<file path="src/rtl/int_pkg.sv">
// Shared constants and types for the 8-source interrupt priority encoder.
// Also holds the priority-ordering constant used by the CPU interrupt-cycle decoder.
package int_pkg;

  localparam int N_SRC = 8;
  localparam int VEC_W = $clog2(N_SRC);

  // Source 0 is the most urgent; the lowest set index wins arbitration.
  localparam bit PRIO0_IS_LSB = 1'b1;

  typedef enum logic {
    IDLE    = 1'b0,
    PRESENT = 1'b1
  } irq_state_e;

endpackage

</file>
<file path="src/rtl/prio_enc8.sv">
// Combinational lowest-set-bit encoder: 8 request bits in, 3-bit index plus valid out.
module prio_enc8
  import int_pkg::*;
(
  input  logic [N_SRC-1:0] req_bits,
  output logic [VEC_W-1:0] idx,
  output logic             valid
);

  // Scan from the top down so the lowest set bit is the last assignment to stick.
  always_comb begin
    idx   = '0;
    valid = |req_bits;
    for (int i = N_SRC - 1; i >= 0; i--) begin
      if (req_bits[i]) begin
        idx = VEC_W'(i);
      end
    end
  end

endmodule

</file>
<file path="src/rtl/int_priority_encoder.sv">
// Interrupt front end: latches requests as pending, masks them and presents the
// highest-priority source as a registered vector with an irq/ack handshake.
module int_priority_encoder
  import int_pkg::*;
(
  input  logic             clk,
  input  logic             rst_n,
  input  logic [N_SRC-1:0] req,
  input  logic             mask_we,
  input  logic [N_SRC-1:0] mask_wdata,
  input  logic             ien,
  input  logic             ack,
  output logic             irq,
  output logic [VEC_W-1:0] vec,
  output logic [N_SRC-1:0] pending,
  output logic [N_SRC-1:0] mask
);

  irq_state_e       state_reg;
  logic [N_SRC-1:0] pending_reg;
  logic [N_SRC-1:0] pending_next;
  logic [N_SRC-1:0] mask_reg;
  logic             irq_reg;
  logic [VEC_W-1:0] vec_reg;

  logic [N_SRC-1:0] clr;
  logic [N_SRC-1:0] elig;
  logic [VEC_W-1:0] enc_idx;
  logic             enc_valid;

  // Clear only the presented source, and only in the cycle the CPU acks it.
  generate
    for (genvar gi = 0; gi < N_SRC; gi++) begin : g_clr
      assign clr[gi] = (state_reg == PRESENT) && ack && (vec_reg == VEC_W'(gi));
    end
  endgenerate

  // OR-ing req in after the clear lets a same-cycle set win over the ack clear.
  assign pending_next = (pending_reg & ~clr) | req;
  assign elig         = pending_reg & mask_reg & {N_SRC{ien}};

  prio_enc8 u_prio_enc8 (
    .req_bits (elig),
    .idx      (enc_idx),
    .valid    (enc_valid)
  );

  always_ff @(posedge clk or negedge rst_n) begin
    if (!rst_n) begin
      state_reg   <= IDLE;
      pending_reg <= '0;
      mask_reg    <= '0;
      irq_reg     <= 1'b0;
      vec_reg     <= '0;
    end else begin
      pending_reg <= pending_next;
      if (mask_we) begin
        mask_reg <= mask_wdata;
      end
      case (state_reg)
        IDLE: begin
          if (enc_valid) begin
            vec_reg   <= enc_idx;
            irq_reg   <= 1'b1;
            state_reg <= PRESENT;
          end
        end
        PRESENT: begin
          // vec is frozen here regardless of new requests, mask or ien.
          if (ack) begin
            irq_reg   <= 1'b0;
            state_reg <= IDLE;
          end
        end
        default: begin
          irq_reg   <= 1'b0;
          state_reg <= IDLE;
        end
      endcase
    end
  end

  assign irq     = irq_reg;
  assign vec     = vec_reg;
  assign pending = pending_reg;
  assign mask    = mask_reg;

endmodule
</file>
<file path="config.mk">
export PLATFORM = asap7
export DESIGN_NAME = int_priority_encoder
export DESIGN_NICKNAME = d
export VERILOG_FILES = /design/src/rtl/int_pkg.sv /design/src/rtl/prio_enc8.sv /design/src/rtl/int_priority_encoder.sv
export SDC_FILE = /design/constraint.sdc
export NUM_CORES = 1
export LEC_CHECK = 0
export BUFFER_PORTS_ARGS = -buffer_cell BUFx4_ASAP7_75t_R
export CAP_MARGIN = 20
export CORE_ASPECT_RATIO = 1.5
export CORE_UTILIZATION = 45
export CORNER = BC
export DETAILED_ROUTE_END_ITERATION = 12
export PLACE_DENSITY = 0.8
export SLEW_MARGIN = 20
export SYNTH_ARGS = -nofsm -noshare
export SYNTH_HDL_FRONTEND = slang
export SYNTH_SLANG_ARGS = --single-unit
</file>
<file path="constraint.sdc">
# times in ps, capacitances in fF
create_clock -name clk -period 225 [get_ports clk]
set_input_delay 22.5 -clock clk [delete_from_list [all_inputs] [get_ports clk]]
set_output_delay 22.5 -clock clk [all_outputs]
set_load 2 [all_outputs]
</file>
==> run summary, run 1 <==
The via count of the first global-routing pass came out at 1224. The worst pin sits at a relative slew slack of between 80% and 90%. The worst path required time came out at around 250 ps.

STA classifies the critical path startpoint as a register. The global-route wire length before repair came out at 528 um. Sequential cells were found to cover 51.56% of the synthesized design area. The maximum number of pins on one net before global-route repair is 22.

In this run the worst setup path begins at mask[4]$_DFFE_PN0P_. The switching share of total power is 34.46%. The post-synthesis cell type count came out at 18. The post-route antenna net violation count is 0. The half-perimeter wire length after placement came out at ~270 um. The horizontal die dimension came out at about 6.8 um. The total power density per cell area is 19450 nW/um2. The area of the core came out at 33.36 um2. The overall fraction of global-route tracks in use is around 7%.

The antenna cell count came out at 0. TritonCTS built the clock tree. The critical path goes through OAI22x1 > OA21x2 > OAI21x1 > OR5x1 > NAND2x1.

For this run, the number of Yosys warnings is 1. The level count of the clock H-tree came out at 1. The clock-pin transition on the worst setup and hold timing paths is 27 ps. The clock root buffer is BUFx2_ASAP7_75t_R. Setup repair after global routing left no endpoint under its margin.

The overall power after layout came out at 443.6 uW. The final worst hold slack is 0.7065 ps. The setup fix buffers added after clock tree synthesis came out at 0. Combinational logic is responsible for 37.1% of the overall power. The number of DRC markers after the initial detailed-route iteration is 26.

At the pin with the least slew margin, the transition time is 60.37 ps. The number of DRC violations after detailed routing is 0. The buffer levels on the longest clock path is 2. The total number of vias came out at about 1200. The worst setup path is of the register to register kind. The number of port buffers is 40. The clock group share of total power is 20.8%. The overall die area is 62.21 um2. The overflow left after global routing came out at 0. The flow ran to the end, and the final reports show no timing, DRC or antenna violations. Synthesis produced a netlist whose cell count is 111. For the worst-skew pair, the clock arrives at the later sink with an insertion delay of roughly 35 ps.

STA classifies the critical path endpoint as a register. The quantity of gates resized following cts came out at 0. Max-cap violations in this run came to 0. A synthesized cell averages 0.1391 um2.

The relative contribution of sequential cells to total power is 42.2%. The weighted congestion at the end of routability-driven global placement came out at about 0.49. The classification of the worst-slack hold path is primary input to async pin. The vertical extent of the die is 9.173 um. The starting utilization of the core area is 46.28%.

The number of CTS-inserted buffers came out at 3. For this run, the detailed router's first-pass iteration total came to 2. After layout, the minimum clock period comes to 174.6 ps. The peak clock frequency supported by timing is 5.727 GHz.

The number of rows in the core area is 26. The post-synthesis sequential element count came out at 21. The maximum net fanout on the critical path came out at 4. The share of cells above drive strength 1 is 34.62%.

The layout net count came out at 204. The startpoint of the lowest-slack register-to-register path is mask[4]$_DFFE_PN0P_. In the routed layout, each cell is associated on average with a via count of 5.167. The slowest cell on the critical path is DFFASRHQNx1_ASAP7_75t_R. The final clock skew came out at 3.229 ps.

For this design the static power due to leakage is 11.72 nW. The number of pins with negative max-slew slack in the final report came out at 0. The number of placed I/O pins came out at 41. IR analysis of the VDD net gives a maximum drop of approximately 8 mV. After synthesis the cells add up to 15.44 um2.

The period utilization is 77.61%. Buffers inserted to repair hold after CTS numbered 2. The tree built by TritonCTS fans out to 21 sinks.

The total negative slack came out at 0 ps. The total of endpoints with negative setup slack in the final report came out at 0. The switching component of the power is about 150 uW. The internal power came out at 290.7 uW. The average wire per cell in the routed design came out at 1.355 um. In this design, the stage delay of the slowest critical-path cell is 57 ps. Counting the fill cells in the layout gives 195.

The routed wire length came out at 317 um. The final number of hold-violating endpoints is 0. The data arrival time of the critical path came out at 197 ps. The area overhead of the layout relative to synthesis came out at 47.69%.
-- final timing paths --
kind	endpoint	depth (start not counted)	slack, ps
hold / removal	irq$_DFFE_PN0P_	2	0.7
max in group asynchronous	pending[2]$_DFF_PN0_	2	212
setup reg to reg	vec[0]$_DFFE_PN0P_	5	50
setup / recovery	vec[0]$_DFFE_PN0P_	5	50
hold reg to reg	irq$_DFFE_PN0P_	1	40
min in group clk	pending[1]$_DFF_PN0_	2	2
-- worst max-delay path, delay by kind of cell (launching register included) --
kind	cells	cell delay (ps)
AO/OA/AOI/OAI	3	58
flip-flops	1	57
AND/OR/NAND/NOR	2	46
-- stage by stage --
step	cells	utilization (%)	instance area (um2)	worst slack, ps
finish	234	68.36	22.80	50.38
global route	234	68.36	22.80	45.08
CTS	226	66.61	22.22	50.16
detailed placement	220	64.82	21.62	54.77
global placement	220	64.82	21.62	57.23
floorplan	131	-	16.32	61.74
-- cell families (layout without fill, tap and decap cells) --
family / Yosys count / count (layout) / synth area share (%)
compound gates: 34 / 34 / 23.70
buf+inv: 28 / 79 / 8.971
flops: 21 / 21 / 51.56
other cells: 1 / 21 / 0.2833
simple gates: 27 / 27 / 15.49
-- power by group through the flow --
stage | clock [mW] | combinational [mW] | sequential, mW
2_1_floorplan | 0 | 0.110 | 0.182
3_3_place_gp | 0 | 0.161 | 0.191
3_5_place_dp | 0 | 0.162 | 0.191
4_1_cts | 0.0926 | 0.163 | 0.187
5_1_grt | 0.0956 | 0.173 | 0.190
6_report | 0.0921 | 0.164 | 0.187
-- synthesized netlist by cell type (all sizes together) --
cell type	instances	share of area, %
INV	25	7.1
DFFASRHQN	21	52
AO21	16	9.1
OR3	10	5.7
NOR2	9	5.1
NAND2	6	3.4
OA21	5	3.3
OAI22	4	3.8
BUF	3	1.9
AOI21	2	1.5
AOI22	2	1.9
OA211	2	1.5
OAI21	2	1.5
OA222	1	1.1
OR2	1	0.57
OR5	1	0.76
TIEHI	1	0.28
-- cell type report --
cell class,instances,area (um2),area share [%]
flip-flops and latches,21,7.961,34.91
multi-input cells,61,6.051,26.53
repair buffers,50,4.811,21.10
well taps,52,1.516,6.650
inverters,25,1.094,4.795
tie cells,21,0.9185,4.028
clock buffers,4,0.4520,1.982
-- metal layers --
metal | wire [um] | GRT usage (%)
M2 | 92 | 12.95
M3 | 168 | 13.88
M4 | 32 | 2.137
M5 | 23 | 4.274
M6 | 0 | 0
M7 | 0 | 0
-- placed cells by master, fill, tap and decap left out, types with 2 or more instances in the layout --
cell                     instances
NOR2x1_ASAP7_75t_R               9
OA21x2_ASAP7_75t_R               5
BUFx2_ASAP7_75t_R               13
OA211x2_ASAP7_75t_R              2
BUFx4_ASAP7_75t_R               40
AOI21x1_ASAP7_75t_R              2
OAI21x1_ASAP7_75t_R              2
INVx1_ASAP7_75t_R               25
DFFASRHQNx1_ASAP7_75t_R         21
OR3x1_ASAP7_75t_R               10
TIEHIx1_ASAP7_75t_R             21
NAND2x1_ASAP7_75t_R              6
OAI22x1_ASAP7_75t_R              4
AOI22x1_ASAP7_75t_R              2
AO21x1_ASAP7_75t_R              16
Power figures use the tool's default switching activity.
==> run 2, diff against run 1 <==
clock period = 170 ps   (was 225 ps; I/O delays follow)
==> run 2 against run 1 <==
Clock skew is 0.52 ps lower. Sequential power up 32%. Setup slack got worse by 45 ps. Clock power is 32% higher. Utilization rose by 2.6 points. First-iteration DRC count up 31%. Non-clock buffer count up 11. Critical path type is now register to output port. Largest power group unchanged.
==> run summary, run 2 (synthesis gave the netlist of run 1 again) <==
The run finished with clean final reports. The total number of vias is 1279. The floorplan step defined a die boundary enclosing 62.21 um2.

The final clock skew came out at around 2.7 ps. The weighted congestion at the end of routability-driven global placement came out at 0.4858. The detailed-routing iteration count for the pre-antenna-repair pass is 2.

The core region is roughly 33 um2. The analysis attributes to cell leakage a power of 12.32 nW. Gates resized during post-CTS repair numbered 0. The total power density per cell area is 25440 nW/um2. Across the run, the number of max-cap violations was 0. In this run, CTS created clock tree buffers numbering 3. Summed over all nets, the switching power comes to 208.4 uW. The final cell count without fillers came out at 245. Leaving out fill and tap cells, the most frequent cell in the layout is BUFx4_ASAP7_75t_R. The maximum net fanout on the critical path came out at 6.

Global routing consumed, over all layers together, under 10% of the routing resources. In this run the clock root is driven by a BUFx2_ASAP7_75t_R. CTS built an H-tree with a depth of 1.

In this run the post-CTS setup repair buffer count came out at 0. Of the cells placed in the final design, the portion with a size suffix greater than 1 is 38.34%. The global-route wire length before repair came out at 570 um.

The utilization of the core after routing came out at 70.94%. The area overhead of the layout relative to synthesis is 53.26%. The cell type group with the largest total delay on the critical path is flip-flops. The via count of the first global-routing pass was 1286.

Per report_power, the clock group accounts for roughly a fifth of the total. The half-perimeter wire length after placement is 279 um. The post-route antenna net violation count is 0. The biggest cell delay along the critical path is 57 ps. The starting utilization of the core area came out at 46.28%. The final number of hold-violating endpoints was 0.

The maximum number of pins on one net before global-route repair is 22. The worst register-to-register path has a depth of 5. The area occupied by registers came out at around 8 um2. The average wire per cell in the routed design is 1.388 um. The hold buffer count at CTS is 17.

The startpoint class of the critical path is a register. For this design, the slowest cell found on the critical path is DFFASRHQNx1_ASAP7_75t_R. The startpoint-to-endpoint class of the critical path is register to output port. The internal power came out at a little under 400 uW. The number of DRC markers after the initial detailed-route iteration came out at 34. The peak clock frequency supported by timing is approximately 6.1 GHz. After clock tree synthesis, the clock-pin slew on the worst setup and hold paths is 27 ps.

The number of placed instances with taps included is about 220. For the worst setup path, the data required time is 153 ps. The critical path runs through a total of 2 cells.

The total negative slack is 0 ps. Counting the fill cells in the layout gives 201. The min-delay analysis places its worst path in the category primary input to register. The layout net count came out at 215. The length of routed M3 wiring is about 190 um.

The number of rows in the core area is 26. The clock insertion delay at the later pin of the skew report came out at 35 ps. The combined buffer and inverter count along the critical path is 2. The data arrival time of the critical path is approximately 150 ps. Setup repair after global routing left no endpoint under its margin. After routing the design area is 23.66 um2. The routed via count divided by cell count came out at about 5.2. The routed length on M2 came out at 101 um.

The worst-case headroom to the max-slew limit came out at 79.13%. The number of cells on the worst hold path is 3. In the layout the commonest cells are BUFx4_ASAP7_75t_R (40), INVx1_ASAP7_75t_R (25), DFFASRHQNx1_ASAP7_75t_R (21), TIEHIx1_ASAP7_75t_R (21), BUFx2_ASAP7_75t_R (20). STA classifies the critical path endpoint as an output port. The routed length on M4 came out at 30 um.

Sequential cells account for between 40% and 50% of the total power. The final critical-path required period came out at 164.7 ps. Setup violations remaining at the end of the flow were counted as 0. The tightest hold path in the finished design has a slack of 1.654 ps. After detailed placement, the total cell area comes to 21.97 um2.

The worst IR drop on VDD is 9.740 mV. The slew at the pin with the worst max-slew slack came out at around 67 ps. Traced cell by cell, the critical path runs through INVx1 > BUFx4. The TritonCTS clock tree is done. During placement, the flow inserted port buffers numbering 40. The period utilization came out at 96.88%.

The number of pins with negative max-slew slack in the final report is 0. The horizontal die dimension is 6.782 um. Wires add up to 340 um. After detailed routing, the number of remaining DRC violations is 0.

The part of the power in combinational logic came out at around 39%. The vertical extent of the die is around 9.2 um. The clock sink total is 21.

The repair_antennas step left the layout with diodes totalling 0. The overflow left after global routing is 0. During I/O placement, the number of pins put on the boundary was 41. Net switching is 34.62% of the power. In the final layout, the multi-input gates occupy 6.051 um2. The buffer levels on the longest clock path is 2.
[run 2: cell types whose count changed in the layout (fill, tap and decap cells not counted), sizes merged]
| cell | change |
|---|---|
| BUF | +11 |
[run 2: path summary, 6_finish.rpt]
path                                     start  slack, ps                    to
setup / recovery            vec[0]$_DFFE_PN0P_          5                vec[0]
hold / removal                             ack          2   state_reg$_DFF_PN0_
setup reg to reg           mask[7]$_DFFE_PN0P_          8    vec[0]$_DFFE_PN0P_
hold reg to reg                irq$_DFFE_PN0P_         41       irq$_DFFE_PN0P_
max in group asynchronous                rst_n        140  pending[7]$_DFF_PN0_
min in group asynchronous                rst_n         14  pending[0]$_DFF_PN0_
[run 2: worst min-delay path: stages]
cell,delay (ps)
BUFx2_ASAP7_75t_R,10
BUFx4_ASAP7_75t_R,18
OAI21x1_ASAP7_75t_R,7
[run 2: power groups by stage]
stage | combinational, mW | sequential, mW | clock, mW
after floorplan | 0.146 | 0.241 | 0
after global placement | 0.223 | 0.250 | 0
after detailed placement | 0.225 | 0.251 | 0
after CTS | 0.235 | 0.246 | 0.123
after global routing | 0.245 | 0.249 | 0.126
final | 0.233 | 0.246 | 0.122
[run 2: cell type report]
cell class              count  share of cell area [%]
repair buffers             61                   23.97
inverters                  25                   4.621
well taps                  52                   6.408
tie cells                  21                   3.882
flip-flops and latches     21                   33.64
clock buffers               4                   1.910
multi-input cells          61                   25.57
[run 2: through the flow]
step / setup WS (ps) / power, mW
floorplan: 6.735 / 0.3870
global placement: 15.22 / 0.4727
detailed placement: 13.58 / 0.4766
CTS: 7.137 / 0.6035
global route: 0.9364 / 0.6203
finish: 5.312 / 0.6019
[run 2: layer usage]
layer / track usage (%) / part of all wire [%]
M2: 13.67 / 30
M5: 3.090 / 5.9
M3: 15.79 / 55
M6: 0 / 0
M4: 1.994 / 8.8
M7: 0 / 0
==> run 3, diff against run 2 <==
ABC_AREA = 1   (was default)
PLACE_DENSITY = 0.79   (was 0.8)
==> run 3 against run 2 <==
Synthesized cell count up 12%. Sequential share of layout area decreased by 2.5 points. Critical path type unchanged. Clock skew up 0.21 ps. Routed wire length increased by 7.1%.
==> run summary, run 3 <==
The flow ran to the end, and the final reports show no timing, DRC or antenna violations. The number of DRC violations after detailed routing came out at 0. The commonest cells after synthesis are INVx1_ASAP7_75t_R (23), DFFASRHQNx1_ASAP7_75t_R (21), AO21x1_ASAP7_75t_R (16).

The horizontal die dimension is 7.078 um. For the pin with the worst max-slew slack, the measured transition is 63.94 ps. The number of rows in the core area is 27. The routed layout has 1343 vias. Leaving out fill and tap cells, the most frequent cell in the layout is BUFx4_ASAP7_75t_R. The number of port buffers is 40. Setup slack on the critical path of the routed design comes to 9.047 ps. The final clock skew came out at 2.916 ps. The share of cells above drive strength 1 came out at 40.29%. In this run the biggest area consumer among cell types represents 45.73% of the synthesized area. The worst reg-to-reg path cell count is 6.

Setup violations remaining at the end of the flow were counted as 0. After the last flow step, the layout net total stands at roughly 230. The initial utilization of the core area, before any placement, comes to 47.55%.

The total number of cells along the worst setup path came out at 2. The clock insertion delay at the later pin of the skew report is 35 ps. At the worst endpoint, the arrival time is approximately 140 ps.

The post-synthesis sequential element count is 21. Traced cell by cell, the critical path runs through INVx1 > BUFx4. From bottom edge to top edge, the die measures 9.617 um. The async set-or-reset flop fraction in the synthesized netlist is 100.0%.

The peak clock frequency supported by timing came out at 6.213 GHz. The worst setup path is launched from a register. The commonest register cell after synthesis is DFFASRHQNx1_ASAP7_75t_R.

The global-route wire length before repair is 600 um. After detailed routing, the number of vias per cell comes to 5.165. The sequential area share after synthesis is between 40% and 50%. Dividing the detail-routed wire length by the instance count gives 1.400 um.

Entering global routing, the biggest net connects 22 pins. The utilization of the core after routing came out at a little over two thirds. The classification of the worst-slack hold path is primary input to register. In this run the count of I/O pins placed on the die edge is 41.

The biggest cell delay along the critical path is 55 ps. The area of the core came out at 36.61 um2. On the critical path the largest part of the delay comes from flip-flops. The number of CTS-inserted buffers came out at 3.

The overflow left after global routing is 0. The instance count of the mapped netlist is 124. The average cell area after synthesis came out at 0.1404 um2. The overall power after layout is 704.3 uW. Before CTS, the worst setup slack after placement is 15.22 ps. VDD sags by at most just over 9 mV. The combined buffer and inverter count along the critical path is 2. The via count of the first global-routing pass came to around 1400. The routed wire length is ~360 um. The buffer levels on the longest clock path is 2. Global routing used 7.037% of the available tracks across all layers. Yosys instantiated no cell more often than INVx1_ASAP7_75t_R. STA classifies the critical path endpoint as an output port. The final number of hold-violating endpoints came to 0. The max-cap violation count came out at 0.

The slowest cell on the critical path is DFFASRHQNx1_ASAP7_75t_R. The HPWL after detailed placement is 296.9 um. The worst hold path passes through 3 cells. For this block, the initial DRC count from the detailed router was 31. The overall die area came out at approximately 68 um2. In the layout the commonest cells are BUFx4_ASAP7_75t_R (40), INVx1_ASAP7_75t_R (23), BUFx2_ASAP7_75t_R (21), DFFASRHQNx1_ASAP7_75t_R (21), TIEHIx1_ASAP7_75t_R (21). The area occupied by registers is between 7 and 8 um2. The critical path is of the register to output port type. The setup fix buffers added after clock tree synthesis came out at 0. The worst-case headroom to the max-slew limit is between 80% and 90%. The total negative slack came out at 0 ps. The area of the mapped netlist came out at 17.41 um2. Power spread over the standard cell area amounts to 27560 nW/um2. The number of pins with negative max-slew slack in the final report is 0. In this run the remaining antenna-violating nets after routing total 0. For this design the static power due to leakage is 13.60 nW. In this run the worst path has a maximum fanout of 6. CTS saw 21 sinks.

The level count of the clock H-tree came out at 1. The area overhead of the layout relative to synthesis is 46.81%. The smallest clock period supported by the final layout is computed as 161.0 ps. The period utilization came out at 94.68%.

The antenna cell count came out at 0. The fill cell instance count of the final layout came out at about 190. For this run, the detailed router's first-pass iteration total came to 2. By area the synthesized netlist is led by DFFASRHQNx1_ASAP7_75t_R (46%), AO21x1_ASAP7_75t_R (8.0%), NOR2x1_ASAP7_75t_R (7.5%). The worst path required time is 153 ps.

In the final layout, the multi-input gates occupy 7.611 um2. In this run the clock root is driven by a BUFx2_ASAP7_75t_R. The clock-pin transition on the worst setup and hold timing paths came out at 28 ps. Setup repair after global routing left no endpoint under its margin. For this run, the number of Yosys warnings is 1.

The TritonCTS clock tree is done. The biggest area contributor in the post-synthesis netlist is DFFASRHQNx1_ASAP7_75t_R. The weighted congestion at the end of routability-driven global placement came out at 0.5604. The post-synthesis cell type count is 22.
==> run 3: changes by cell type after synthesis, moves of 3 or more <==
cell                 delta
AOI21x1_ASAP7_75t_R     +3
OR3x1_ASAP7_75t_R      -10
OAI21x1_ASAP7_75t_R     +5
OR4x1_ASAP7_75t_R       +8
NAND2x2_ASAP7_75t_R     +7
OA21x2_ASAP7_75t_R      -3
NOR2x1_ASAP7_75t_R      +6
OAI22x1_ASAP7_75t_R     -4
==> run 3: path summary, 6_finish.rpt <==
check                      slack (ps)                    to                 from
setup / recovery                    9                vec[0]   vec[0]$_DFFE_PN0P_
hold / removal                      3   state_reg$_DFF_PN0_                  ack
setup reg to reg                   13       irq$_DFFE_PN0P_  mask[2]$_DFFE_PN0P_
hold reg to reg                    51       irq$_DFFE_PN0P_      irq$_DFFE_PN0P_
max in group asynchronous         142  pending[6]$_DFF_PN0_                rst_n
min in group asynchronous          14   mask[2]$_DFFE_PN0P_                rst_n
==> run 3: stage by stage <==
| step | hold WS [ps] | cell area, um2 | cells |
|---|---|---|---|
| floorplan | 0.09650 | 18.28 | 144 |
| global placement | 26.21 | 23.79 | 238 |
| detailed placement | 25.86 | 23.79 | 238 |
| CTS | 2.799 | 25.56 | 260 |
| global route | 2.089 | 25.56 | 260 |
| finish | 3.051 | 25.56 | 260 |
==> run 3: final cells by class <==
cell class	count	area share (%)
clock buffers	4	1.768
multi-input cells	71	29.78
well taps	54	6.161
repair buffers	61	22.13
tie cells	21	3.594
flip-flops and latches	21	31.15
inverters	28	5.419
==> run 3: repair_timing <==
item / CTS / global route
resized for setup: 0 / 0
hold buffers: 18 / 0
hold endpoints to repair: 37 / 0
==> run 3: where the power goes <==
group | internal, mW | switching, mW | total (mW) | leakage [nW]
Combinational | 0.155 | 0.173 | 0.328 | 10.7
Clock | 0.0639 | 0.0595 | 0.123 | 0.359
Sequential | 0.218 | 0.0351 | 0.253 | 2.55
Total | 0.436 | 0.268 | 0.704 | 13.6
==> run 3: logic make-up after synthesis <==
family	synth area share (%)
other cells	0.2513
flops	45.73
simple gates	25.88
compound gates	17.84
buf+inv	10.30
==> run 3: tightest hold or removal path, stage by stage <==
cell	delay, ps
BUFx4_ASAP7_75t_R	15
INVx1_ASAP7_75t_R	5
AO21x2_ASAP7_75t_R	15
==> run 3: routing by layer <==
metal  vias to the layer above  GRT usage (%)  wire (um)
M2                         700          12.70        102
M6                           0              0          0
M1                         532              -          -
M3                          79          15.44        204
M5                           0          3.699         28
M4                          32          2.280         29
M7                           -              0          0
